**src/rtl/mem_arb_pkg.sv**
```systemverilog
// mem_arb_pkg: shared FSM/owner types and bus widths for the memory port arbiter
package mem_arb_pkg;
    localparam int ADDR_W = 32;
    localparam int DATA_W = 32;
    localparam int BE_W   = 4;
    typedef enum logic [1:0] {IDLE, REQ, RESP} arb_state_t;
    typedef enum logic {OWN_I, OWN_D} arb_owner_t;
endpackage

```
**src/rtl/mem_arb_select.sv**
```systemverilog
// mem_arb_select: data-first priority with a fetch starvation guard
module mem_arb_select #(
    parameter int STARVE_LIMIT = 4,
    localparam int CW = $clog2(STARVE_LIMIT + 1)
) (
    input  logic          i_req,
    input  logic          d_req,
    input  logic          at_limit,
    input  logic [CW-1:0] starve_cnt,
    output logic [1:0]    gnt,
    output logic [CW-1:0] starve_nxt
);
    always_comb begin
        gnt[0]     = i_req & (~d_req | at_limit);
        gnt[1]     = d_req & ~gnt[0];
        starve_nxt = (~i_req | gnt[0]) ? '0 : at_limit ? starve_cnt : starve_cnt + CW'(1);
    end
endmodule

```
**src/rtl/mem_port_arbiter.sv**
```systemverilog
// mem_port_arbiter: shares one single-port memory between fetch (I) and data (D)
// requesters, one outstanding transaction at a time.
module mem_port_arbiter
    import mem_arb_pkg::*;
#(
    parameter int STARVE_LIMIT = 4
) (
    input  logic              clk,
    input  logic              rst,
    input  logic              i_req,
    input  logic [ADDR_W-1:0] i_addr,
    output logic              i_gnt,
    output logic              i_rvalid,
    output logic [DATA_W-1:0] i_rdata,
    input  logic              d_req,
    input  logic              d_we,
    input  logic [BE_W-1:0]   d_be,
    input  logic [ADDR_W-1:0] d_addr,
    input  logic [DATA_W-1:0] d_wdata,
    output logic              d_gnt,
    output logic              d_rvalid,
    output logic [DATA_W-1:0] d_rdata,
    output logic              m_req,
    output logic              m_we,
    output logic [BE_W-1:0]   m_be,
    output logic [ADDR_W-1:0] m_addr,
    output logic [DATA_W-1:0] m_wdata,
    input  logic              m_gnt,
    input  logic              m_rvalid,
    input  logic [DATA_W-1:0] m_rdata,
    output logic              busy
);
    localparam int CW = $clog2(STARVE_LIMIT + 1);

    arb_state_t        state_q, state_d;
    arb_owner_t        owner_q, owner_d;
    logic [CW-1:0]     starve_q, starve_d, starve_sel;
    logic              m_we_q, m_we_d;
    logic [BE_W-1:0]   m_be_q, m_be_d;
    logic [ADDR_W-1:0] m_addr_q, m_addr_d;
    logic [DATA_W-1:0] m_wdata_q, m_wdata_d;
    logic [1:0]        gnt;
    logic              arb_en, at_limit, any_gnt;

    assign at_limit = (starve_q == CW'(STARVE_LIMIT));

    mem_arb_select #(.STARVE_LIMIT(STARVE_LIMIT)) u_sel (
        .i_req      (i_req),
        .d_req      (d_req),
        .at_limit   (at_limit),
        .starve_cnt (starve_q),
        .gnt        (gnt),
        .starve_nxt (starve_sel)
    );

    // Arbitrate when idle, or back-to-back in the response cycle of the current owner
    always_comb begin
        arb_en    = ~rst & ((state_q == IDLE) | ((state_q == RESP) & m_rvalid));
        i_gnt     = arb_en & gnt[0];
        d_gnt     = arb_en & gnt[1];
        any_gnt   = i_gnt | d_gnt;
        state_d   = state_q;
        owner_d   = owner_q;
        starve_d  = starve_q;
        m_we_d    = m_we_q;
        m_be_d    = m_be_q;
        m_addr_d  = m_addr_q;
        m_wdata_d = m_wdata_q;
        if ((state_q == REQ) && m_gnt)
            state_d = RESP;
        if (arb_en) begin
            starve_d = starve_sel;
            state_d  = any_gnt ? REQ : IDLE;
        end
        if (any_gnt) begin
            owner_d   = d_gnt ? OWN_D : OWN_I;
            m_we_d    = d_gnt & d_we;
            m_be_d    = d_gnt ? d_be : '1;
            m_addr_d  = d_gnt ? d_addr : i_addr;
            m_wdata_d = d_gnt ? d_wdata : '0;
        end
    end

    always_ff @(posedge clk or posedge rst) begin
        if (rst) begin
            state_q   <= IDLE;
            owner_q   <= OWN_I;
            starve_q  <= '0;
            m_we_q    <= 1'b0;
            m_be_q    <= '0;
            m_addr_q  <= '0;
            m_wdata_q <= '0;
        end else begin
            state_q   <= state_d;
            owner_q   <= owner_d;
            starve_q  <= starve_d;
            m_we_q    <= m_we_d;
            m_be_q    <= m_be_d;
            m_addr_q  <= m_addr_d;
            m_wdata_q <= m_wdata_d;
        end
    end

    assign m_req    = (state_q == REQ);
    assign m_we     = m_we_q;
    assign m_be     = m_be_q;
    assign m_addr   = m_addr_q;
    assign m_wdata  = m_wdata_q;
    assign busy     = (state_q != IDLE);
    assign i_rvalid = (state_q == RESP) & m_rvalid & (owner_q == OWN_I);
    assign d_rvalid = (state_q == RESP) & m_rvalid & (owner_q == OWN_D);
    assign i_rdata  = m_rdata;
    assign d_rdata  = m_rdata;
endmodule

```
**config.mk**
```make
export PLATFORM = asap7
export DESIGN_NAME = mem_port_arbiter
export DESIGN_NICKNAME = d
export VERILOG_FILES = /design/src/rtl/mem_arb_pkg.sv /design/src/rtl/mem_arb_select.sv /design/src/rtl/mem_port_arbiter.sv
export SDC_FILE = /design/constraint.sdc
export NUM_CORES = 1
export LEC_CHECK = 0
export ABC_AREA = 1
export ABC_CLOCK_PERIOD_IN_PS = 230
export BUFFER_PORTS_ARGS = -buffer_cell BUFx2_ASAP7_75t_R
export CORE_MARGIN = 1
export CORE_UTILIZATION = 42
export CORNER = BC
export DETAILED_ROUTE_END_ITERATION = 6
export GPL_TIMING_DRIVEN = 0
export PLACE_DENSITY = 0.75
export SETUP_SLACK_MARGIN = 5.0
export SLEW_MARGIN = 20
export SYNTH_ARGS = -nofsm -noshare
export SYNTH_HDL_FRONTEND = slang
export SYNTH_SLANG_ARGS = --single-unit
```
**constraint.sdc**
```tcl
# times in ps, capacitances in fF
create_clock -name clk -period 230 [get_ports clk]
set_clock_uncertainty 20 [all_clocks]
set_input_delay 23 -clock clk [delete_from_list [all_inputs] [get_ports clk]]
set_output_delay 23 -clock clk [all_outputs]
set_load 2 [all_outputs]
```
* After elaboration in Yosys (flattened, before gate mapping) *
Index checks and enable logic that the tools add are counted.

storage, ports and cells
  register bits after elaboration = 75
  word-level logic and storage cells = 44
  output and inout port bits = 139
  input bits = 139

operators by class
  reduce and logical (&&, ||, !) cells = 5
  multiplexer cells = 9
  bitwise gates (word level) = 18
  $add $sub $neg = 1
  eq/ne operators = 4

operators with widths
  cell                                            count
  2-to-1 mux 32 bit                               2
  AND 1 bit                                       9
  2-to-1 mux 3 bit                                2
  NOT 1 bit                                       5
  2-to-1 mux 2 bit                                2
  2-to-1 mux 4 bit                                1
  OR 1 bit                                        4
  nonzero test 2 bit                              2
  adder 3 x 1 -> 3 bit (second input constant)    1
  == test 3 bit (second input constant)           1
  == test 2 x 1 -> 1 bit (second input constant)  1
  == test 2 bit (second input constant)           1
  logical NOT 2 bit                               1
  2-to-1 mux 1 bit                                2
  != test 2 bit (second input constant)           1
  AND reduction 2 bit                             1
  logical AND 1 bit                               1

* Longest topological paths before layout *
Gate-level depths: netlist of the first run.

  word-level depth = 9
  depth in mapped cells = 9
  mapped depth without buffers = 6

* Cells and area by module *
A second synthesis of the first run with hierarchy kept.

second synthesis, totals
  cells, all modules = 482
  area, all modules = 63.088 µm²

modules (own cells, without submodules)
  module            area each (µm²)  instances  cells each  sequential area each (µm²)
  mem_port_arbiter  61.455           1          466         28.431
  mem_arb_select    1.633            1          16          0.000

* Worst setup path after synthesis of the first run *
No wires, ideal clock.

  path kind = register -> register
  from = register state_q[1]
  to = register m_addr_q[10], in the netlist m_addr[10]
  data required time = 194.9 ps
  period minus slack after synthesis = 203.3 ps
  path buffers = 1
  library setup time = 15.1 ps
  arrival = 168.2 ps
  stages on the path, launching flop included = 7
  slack = 26.7 ps
  cell sequence = DFFASRHQNx1 > OAI21x1 > NOR2x2 > NAND2x2 > BUFx2 > NOR2x1 > OAI21x1

on the way
  word-level cells in the longest chain between the ends = 6
  elaborated cells on any way between the ends = 9
  those cells by class = 1 x eq/ne; 1 x mux; 6 x bitwise; 1 x reduce/logical

RTL lines
  item                                                  RTL line                                        RTL
  from (decl)                                           mem_port_arbiter.sv:35                          arb_state_t state_q, state_d;
  from (signal assigned)                                mem_port_arbiter.sv:94                          state_q <= state_d;
  == test 2 bit                                         mem_port_arbiter.sv:58                          arb_en = ~rst & ((state_q == IDLE) | ((state_q == RESP) & m_rvalid));
  AND 1 bit                                             mem_port_arbiter.sv:58
  OR 1 bit (*)                                          mem_port_arbiter.sv:58
  AND 1 bit (*)                                         mem_port_arbiter.sv:58
  AND 1 bit (on tied branches)                          mem_port_arbiter.sv:60, mem_port_arbiter.sv:59
  2-to-1 mux 32 bit / OR 1 bit (equally long branches)  mem_port_arbiter.sv:79, mem_port_arbiter.sv:61
  to (signal assigned)                                  mem_port_arbiter.sv:99                          m_addr_q <= m_addr_d;
  to (decl)                                             mem_port_arbiter.sv:40                          logic [ADDR_W-1:0] m_addr_q, m_addr_d;

Mark *: on every way between the ends. The rest lies on a longest branch, timed or not.
A chain may end at the register's enable or synchronous reset.

* Worst setup path in the final report of the first run *
  from = register state_q[0]
  to = output i_gnt

on the way
  word-level cells in the longest chain between the ends = 5
  elaborated cells on any way between the ends = 6
  those cells by class = 1 x eq/ne; 4 x bitwise; 1 x reduce/logical

RTL lines
  item           RTL line                RTL
  == test 2 bit  mem_port_arbiter.sv:58
  AND 1 bit      mem_port_arbiter.sv:58
  OR 1 bit (*)   mem_port_arbiter.sv:58
  AND 1 bit (*)  mem_port_arbiter.sv:58
  AND 1 bit (*)  mem_port_arbiter.sv:59  i_gnt = arb_en & gnt[0];
  to (decl)      mem_port_arbiter.sv:12  output logic i_gnt,

Marks and branches as above.

==> metrics.yaml, run 1 <==
peakVddDrop_mv: 7.39
finalMaxSlewViolations: 0
p_leak_nw: 57.2
gp_congestion: 0.566
crit_type: "reg -> out"
synthCells: 537
required_ps: 187
grt_overflow: 0
place_inst: 950
yosysSeqAreaShare_pct: 43.1
setup_viol: 0
synth.area.top_cells: "DFFASRHQNx1, OAI21x1, NAND2x1"
outcome: "complete, no violations"
drt-m2-wl_microns: 657
fp.coreArea_sq_um: 155
multi_input_area_sq_um: 25.4
grt_pass1_wl_microns: 3010
powerDensity_mw_per_mm2: 26000
avgRoutedWirePerCell_microns: 1.65
worst_pin_slew_ps: 47.5
cts_htree_levels: 3
grt_pass1_vias: 6539
maxCapViolCount: 0
yosys.area.top_type: "DFFASRHQNx1"
critPathCaptureType: "primary output"
fin_tns_setup_ps: 0
numCtsBuffers: 9
seq_area_sq_um: 28.4
fmax_ghz: 4.41
cts_root_buf: "BUFx4"
post-route-period-util_pct: 98.6
cp.arrival_ps: 184
synth_area_sq_um: 66.0
synth_top_area_share_pct: 43.1
crit_path_start_kind: "flip-flop"
grt_max_degree: 34
vias: 6893
dr_wl_m4_microns: 281
die_w_microns: 14.5
area.growth.synth_to_final_pct: 72.6
tritoncts: "done"
ios: 278
synth_area_per_cell_sq_um: 0.123
first_iter_violations: 128
die_h_microns: 14.5
slew_headroom_pct: 85.1
clk_latency_ps: 46
rsz0062_at_grt: "yes"
yosysUniqueCellTypes: 25
drcViolationCount: 0
dp_hpwl_microns: 1320
nets: 1295
firstDrtPassIters: 4
n_antenna_cell: 0
fillers: 741
cts_sinks: 75
worstHoldPathType: "in -> reg"
clk_pin_slew_ps: 17
wl_m3_microns: 1000
clock_tree.buffer_depth: 2
drive_above_1_share_pct: 56.2
die_area_sq_um: 211
synth-seq-cells: 75
rows: 46
port-buffer-count: 245
grt_usage_pct: 11.1
ys.warnings.count: 1
final_cells: 1252
hold_viol: 0
start_util_pct: 42.6
ant_nets: 0
crit_path_max_fanout: 3
min_period_ps: 227
viasPerCell: 5.51
wirelength_microns: 2070
## cells in the final DEF (no fill, tap or decap)
cell type      n
OA21x2         1
BUFx12         1
INVx1        108
NAND2x2        1
BUFx4          9
BUFx8          2
NOR2x1        70
INVx3          2
AND4x1         2
OAI21x1       66
NAND2x1       71
NOR2x2         1
AND2x2         1
BUFx12f        2
NAND3x1        2
BUFx6f        11
BUFx2        597
BUFx16f        2
OA211x2        1
INVx5          1
XOR2x2         1
INVx2          3
AO21x1        35
DFFASRHQNx1   75
BUFx3          9
OA22x2         4
BUFx4f         3
AOI21x1        1
AND3x1         2
NOR3x1         1
TIEHIx1       75
## worst paths after layout
path	to	cells past startpoint	start	slack, ps
min	m_addr[11]	7	i_addr[11]	4
min in group asynchronous	m_wdata[0]	6	rst	13
min reg2reg	m_addr[24]	3	m_addr[24]	29
max reg2reg	m_addr[0]	10	state_q[0]	9
max	i_gnt	6	state_q[0]	3
max in group asynchronous	m_addr[9]	7	rst	129
## through the flow
| step | hold WS (ps) | util, % | total power [mW] | setup slack [ps] | area (sq um) |
|---|---|---|---|---|---|
| after global routing | 0.649 | 73.5 | 3.07 | -3.85 | 114 |
| after floorplan | 5.92 | - | 1.92 | 26.7 | 69.2 |
| after CTS | -22.6 | 69.2 | 2.89 | 0.598 | 107 |
| final | 3.55 | 73.5 | 2.97 | 3.15 | 114 |
| after detailed placement | 17.7 | 58.4 | 2.34 | 1.54 | 90.4 |
| after global placement | 17.8 | 57.9 | 2.33 | -3.66 | 89.8 |
## worst max-delay path, cell delays in order (launching register included)
cell	delay [ps]
DFFASRHQNx1	44
BUFx6f	16
OAI21x1	7
NOR2x2	14
BUFx6f	16
OA211x2	26
BUFx6f	14
## routing by layer
layer / share of wire [%] / up-vias / track usage [%]
M1: - / 2696 / -
M2: 32 / 3485 / 22.2
M3: 48 / 548 / 22.0
M4: 14 / 164 / 5.33
M5: 6.1 / 0 / 4.74
M6: 0 / 0 / 0
M7: 0 / - / 0
## where the power goes
part | switching (mW) | internal [mW] | total [mW]
combinational | 0.876 | 0.825 | 1.70
clock | 0.164 | 0.175 | 0.339
sequential | 0.126 | 0.799 | 0.926
total | 1.17 | 1.80 | 2.97
## cell type report
type	instances	share of cell area, %
Inverter	113	4.46
Clock inverter	1	0.0640
Sequential cell	75	25.0
Tie cell	75	2.88
Multi-Input combinational cell	260	22.3
Buffer	87	6.54
Tap cell	92	2.36
Clock buffer	14	1.45
Timing Repair Buffer	535	35.0
## state kept, by name (all words and copies together), names as in the netlist
register / flops
owner_q: 1
state_q: 2
starve_q: 3
m_we: 1
m_wdata: 32
m_addr: 32
m_be: 4
## cell usage after synthesis
cell	number
AND2x2	1
AND3x1	2
AND4x1	2
AO21x1	35
AOI21x1	1
BUFx12f	1
BUFx2	78
BUFx3	3
BUFx6f	6
DFFASRHQNx1	75
INVx1	110
INVx2	1
INVx3	2
NAND2x1	71
NAND2x2	1
NAND3x1	2
NOR2x1	70
NOR2x2	1
NOR3x1	1
OA211x2	1
OA21x2	1
OA22x2	4
OAI21x1	66
TIEHIx1	1
XOR2x2	1
## kinds of logic after synthesis
logic type,Yosys count,share of synthesized area [%]
compound gates,108,17.7
xor+xnor,1,0.243
buf+inv,201,18.3
flops,75,43.1
other cells,1,0.0663
simple gates,151,20.6
## what timing repair did
item	in CTS	in global routing
endpoints found under the hold margin	116	35
hold buffers	196	83
resized for setup	4	20
pin swaps	2	4
setup buffers	8	1
endpoints found under the setup margin	6	60
Power figures use the tool's default switching activity.
==> run 2, diff against run 1 <==
CORE_UTILIZATION = 25   (was 42)
PLACE_DENSITY = unset   (was 0.75)
SETUP_SLACK_MARGIN = 50.0   (was 5.0)
==> run 2 against run 1 <==
Against the previous run:
- clock power up 14%
- wire length grew 11%
- worst hold slack lost 1.8 ps
- first-iteration DRC count is 19% lower
- final cell count up 9.2%
- utilization shrank 23 points
- non-clock buffer count is 86 higher
- die area increased by 58%
- sequential cell count stayed put
- clock-buffer cell count did not move
- maximum frequency about the same
- sequential share of layout area shrank 3.3 points
- largest cell class unchanged
- highest routed layer unchanged
==> metrics.yaml, run 2 (synthesis gave the netlist of run 1 again) <==
die_w_microns: 18.2
viasPerCell: 5.32
clock_tree.buffer_depth: 2
port-buffer-count: 245
maxCapViolCount: 0
crit_path_max_fanout: 4
start_util_pct: 25.6
clk_latency_ps: 47
fillers: 1226
grt_overflow: 0
place_inst: 976
ios: 278
rsz0062_at_grt: "yes"
tritoncts: "done"
fmax_ghz: 4.40
n_antenna_cell: 0
cts_root_buf: "BUFx4"
avgRoutedWirePerCell_microns: 1.68
fp.coreArea_sq_um: 258
finalMaxSlewViolations: 0
grt_max_degree: 30
area.growth.synth_to_final_pct: 99.1
firstDrtPassIters: 4
grt_usage_pct: 7.47
cts_htree_levels: 3
crit_type: "reg -> out"
final_cell_mix: "BUFx2, INVx1, DFFASRHQNx1, TIEHIx1, OAI21x1"
cts_sinks: 75
final_cells: 1367
worstHoldPathType: "in -> reg"
fin_hold_ws_ps: 1.77
peakVddDrop_mv: 7.66
hold_viol: 0
drive_above_1_share_pct: 65.5
final_common_cell: "BUFx2"
post-route-period-util_pct: 98.7
grt_pass1_wl_microns: 3240
gp_congestion: 0.532
total_power_mw: 3.45
dp_hpwl_microns: 1430
required_ps: 187
clk_pin_slew_ps: 18
die_h_microns: 18.2
drcViolationCount: 0
critPathCaptureType: "primary output"
numCtsBuffers: 9
rows: 59
worst_pin_slew_ps: 50.2
wirelength_microns: 2300
powerDensity_mw_per_mm2: 26200
first_iter_violations: 104
nets: 1383
p_leak_nw: 74.8
die_area_sq_um: 333
vias: 7272
cp.arrival_ps: 184
ant_nets: 0
crit_path_start_kind: "flip-flop"
setup_viol: 0
min_period_ps: 227
slew_headroom_pct: 84.3
grt_pass1_vias: 6622
outcome: "complete, no violations"
## run 2: cell types whose count changed in the layout (fill, tap and decap cells not counted), moves of 14 or more
cell and change:
NAND2x1 -39, NAND2x2 +39, BUFx2 +38, NOR2x1 -35, NOR2x2 +35, BUFx12f +22, BUFx6f +14
## run 2: what timing repair did
item,4_1_cts,5_1_grt
setup buffers,27,4
gates resized for setup,149,53
endpoints found under the setup margin,79,81
pin swaps,20,10
cloned,14,1
hold buffers,208,121
endpoints found under the hold margin,97,69
## run 2: per-stage QoR
step                      util [%]  TNS [ps]  area, sq um  worst slack [ps]
after detailed placement      35.5         0         91.6              5.29
after CTS                     46.2         0          119              1.62
final                         50.9         0          131              2.95
after global routing          50.9     -18.6          131             -5.29
after global placement        35.2      -751         90.9             -15.1
after floorplan                  -         0         69.6              29.9
## run 2: path summary, 6_finish.rpt
check                            from           to  slack [ps]  depth (start not counted)
min                        i_addr[18]   m_addr[18]           2                          7
max in group asynchronous         rst   m_addr[13]         114                          7
min in group asynchronous         rst  m_wdata[27]           5                          5
max reg2reg                state_q[0]  m_wdata[10]           5                         11
min reg2reg                   m_be[3]      m_be[3]          29                          2
max                        state_q[0]        i_gnt           3                          6
## run 2: power by group
| part | switching [mW] | leakage (nW) | internal, mW |
|---|---|---|---|
| clock | 0.184 | 1.62 | 0.202 |
| combinational | 1.02 | 64.7 | 1.08 |
| sequential | 0.159 | 8.49 | 0.798 |
## run 2: critical path, stage by stage (launching register included)
cell and delay [ps]:
DFFASRHQNx1 44, BUFx6f 16, OAI21x1 7, NOR2x2 13, BUFx6f 15, OA211x2 26
BUFx6f 14
## run 2: cell type report
| class | count | area (sq um) | share of cell area [%] |
|---|---|---|---|
| clock buffer | 14 | 1.81 | 1.38 |
| tie | 75 | 3.28 | 2.50 |
| tap | 118 | 3.44 | 2.62 |
| sequential | 75 | 28.4 | 21.6 |
| buffer | 88 | 9.23 | 7.02 |
| inverter | 113 | 5.26 | 4.01 |
| multi-input combinational | 260 | 29.8 | 22.7 |
| timing repair buffer | 620 | 49.7 | 37.8 |
| timing repair inverter | 2 | 0.248 | 0.189 |
| clock inverter | 2 | 0.175 | 0.133 |
## run 2: routing by layer
metal | track usage (%) | routed length, microns | vias to the layer above
M1 | - | - | 2873
M2 | 15.7 | 802 | 3778
M3 | 14.1 | 1100 | 473
M4 | 4.06 | 264 | 148
M5 | 3.07 | 135 | 0
M6 | 0 | 0 | 0
M7 | 0 | 0 | -
==> run 3, diff against run 2 <==
ABC_CLOCK_PERIOD_IN_PS = 200   (was 230)
CORE_MARGIN = unset   (was 1)
clock period = 200 ps   (was 230 ps; I/O delays follow)
==> run 3 against run 2 <==
Against the previous run:
- the run now ends with negative setup slack unresolved
- clock-buffer cell count decreased by 2
- combinational power increased by 45%
- die area unchanged
- critical path type is now reg -> reg
- largest cell class unchanged
- largest power group unchanged
- highest routed layer unchanged
==> metrics.yaml, run 3 (synthesis gave the netlist of run 1 again) <==
violations: "negative setup slack"
required_ps: 214
min_from: "d_addr[30]"
first_iter_violations: 61
post_dp_cell_area_sq_um: 90.9
grt_pass1_wl_microns: 3440
cts_htree_levels: 3
cts_root_buf: "BUFx4"
cp.arrival_ps: 239
grt_max_degree: 76
worstHoldPathType: "in -> reg"
fin_tns_setup_ps: -1465
final_cell_mix: "BUFx2, BUFx3, INVx1"
cts_sinks: 75
r2r-end: "m_addr[12]"
rsz0062_at_grt: "yes"
viasPerCell: 5.36
cp_slowest_stage_delay_ps: 44
nets: 1500
setup_viol: 81
numCtsBuffers: 9
crit_path_max_fanout: 6
clk_latency_ps: 47
crit_path_start_kind: "flip-flop"
rows: 59
reg2reg_depth: 10
gp_congestion: 0.536
slew_headroom_pct: 84.8
area.growth.synth_to_final_pct: 117
crit_top_cell: "BUFx12f"
holdPathStages: 6
critPathTopFamily: "buffers and inverters"
maxCapViolCount: 0
die_area_sq_um: 333
clk_pin_slew_ps: 19
critPathCaptureType: "flip-flop"
hold_viol: 0
die_h_microns: 18.2
start_util_pct: 25.6
final_common_cell: "BUFx2"
vias: 7946
dp_hpwl_microns: 1410
drive_above_1_share_pct: 69.5
n_antenna_cell: 0
wirelength_microns: 2640
path_buf_inv: 5
die_w_microns: 18.2
clock_tree.buffer_depth: 2
powerDensity_mw_per_mm2: 31400
final_area_sq_um: 143
tritoncts: "done"
firstDrtPassIters: 3
fp.coreArea_sq_um: 258
reg2reg_from: "state_q[0]"
rrSetupSlack_ps: -25
finalMaxSlewViolations: 0
path_cells: "BUFx6f > OAI21x1 > NOR2x2 > BUFx6f > OA21x2 > BUFx12f > BUFx12f > BUFx12f > NAND2x2 > OAI21x1"
place_ws_ps: -22.5
peakVddDrop_mv: 10.9
setup_slack_ps: -25.4
drcViolationCount: 0
crit_type: "reg -> reg"
min_period_ps: 225
worst_pin_slew_ps: 48.5
ant_nets: 0
port-buffer-count: 245
outcome: "finished with violations"
grt_usage_pct: 7.97
avgRoutedWirePerCell_microns: 1.78
utilization_pct: 55.5
post-route-period-util_pct: 113
p_leak_nw: 85.8
hold_end: "m_addr[30]"
fmax_ghz: 4.44
grt_overflow: 0
cp_slowest_cell: "DFFASRHQNx1"
grt_pass1_vias: 7093
ios: 278
[run 3: cell count changes in the layout (fill, tap and decap cells not counted), moves of 2 or more]
cell     delta
BUFx2      -32
NAND2x2     +8
INVx4       +3
BUFx3     +148
INVx5       -2
NAND2x1     -8
BUFx6f      -4
INVx1       -8
INVx8       -2
BUFx12f     +6
BUFx8       -2
INVx2       +8
[run 3: repair_timing]
item,in CTS,in global routing
setup buffers,70,37
hold buffers,216,152
endpoints found under the setup margin,150,150
hold endpoints to repair,74,137
resized for setup,252,29
pin swaps,51,50
gates cloned,16,0
[run 3: worst reg2reg max path, stage delays in order (launching register included)]
cell and delay (ps):
DFFASRHQNx1 44, BUFx6f 15, OAI21x1 10, NOR2x2 13
BUFx6f 15, OA21x2 21, BUFx12f 17, BUFx12f 19
BUFx12f 16, NAND2x2 11, OAI21x1 10
[run 3: how the worst max path moves through the flow]
stage / from / endpoint / slack, ps / cells past startpoint
floorplan: state_q[0] / m_addr[10] / -0.1 / 9
global placement: state_q[1] / d_gnt / -24 / 6
detailed placement: state_q[0] / d_gnt / -23 / 7
CTS: state_q[0] / i_gnt / -27 / 6
global route: state_q[0] / i_gnt / -33 / 6
finish: state_q[0] / m_addr[12] / -25 / 10
[run 3: report_power, final]
group | switching [mW] | internal, mW | total (mW)
combinational | 1.36 | 1.68 | 3.04
sequential | 0.136 | 0.918 | 1.05
clock | 0.215 | 0.190 | 0.404
total | 1.71 | 2.79 | 4.50
[run 3: stage by stage]
| step | hold WS [ps] | std cells | power [mW] |
|---|---|---|---|
| final | 0.569 | 1483 | 4.50 |
| after global routing | -0.936 | 1483 | 4.64 |
| after floorplan | 2.30 | 611 | 2.22 |
| after detailed placement | 14.4 | 974 | 2.72 |
| after global placement | 14.1 | 974 | 2.71 |
| after CTS | -24.8 | 1291 | 4.14 |
[run 3: metal layers]
layer  wire length [microns]  track usage (%)  part of all wire (%)
M2                       859             16.1                    33
M3                      1360             15.8                    51
M4                       275             3.81                    10
M5                       146             3.36                   5.5
M6                         0                0                     0
M7                         0                0                     0
[run 3: final cells by class]
class / count / area [sq um]
Tie cell: 75 / 3.28
Clock inverter: 3 / 0.248
Sequential cell: 75 / 28.4
Clock buffer: 12 / 1.46
Multi-Input combinational cell: 260 / 30.2
Inverter: 113 / 5.42
Fill cell: 1207 / 115
Buffer: 88 / 9.36
Timing Repair Buffer: 737 / 61.3
Tap cell: 118 / 3.44
Timing Repair inverter: 2 / 0.204
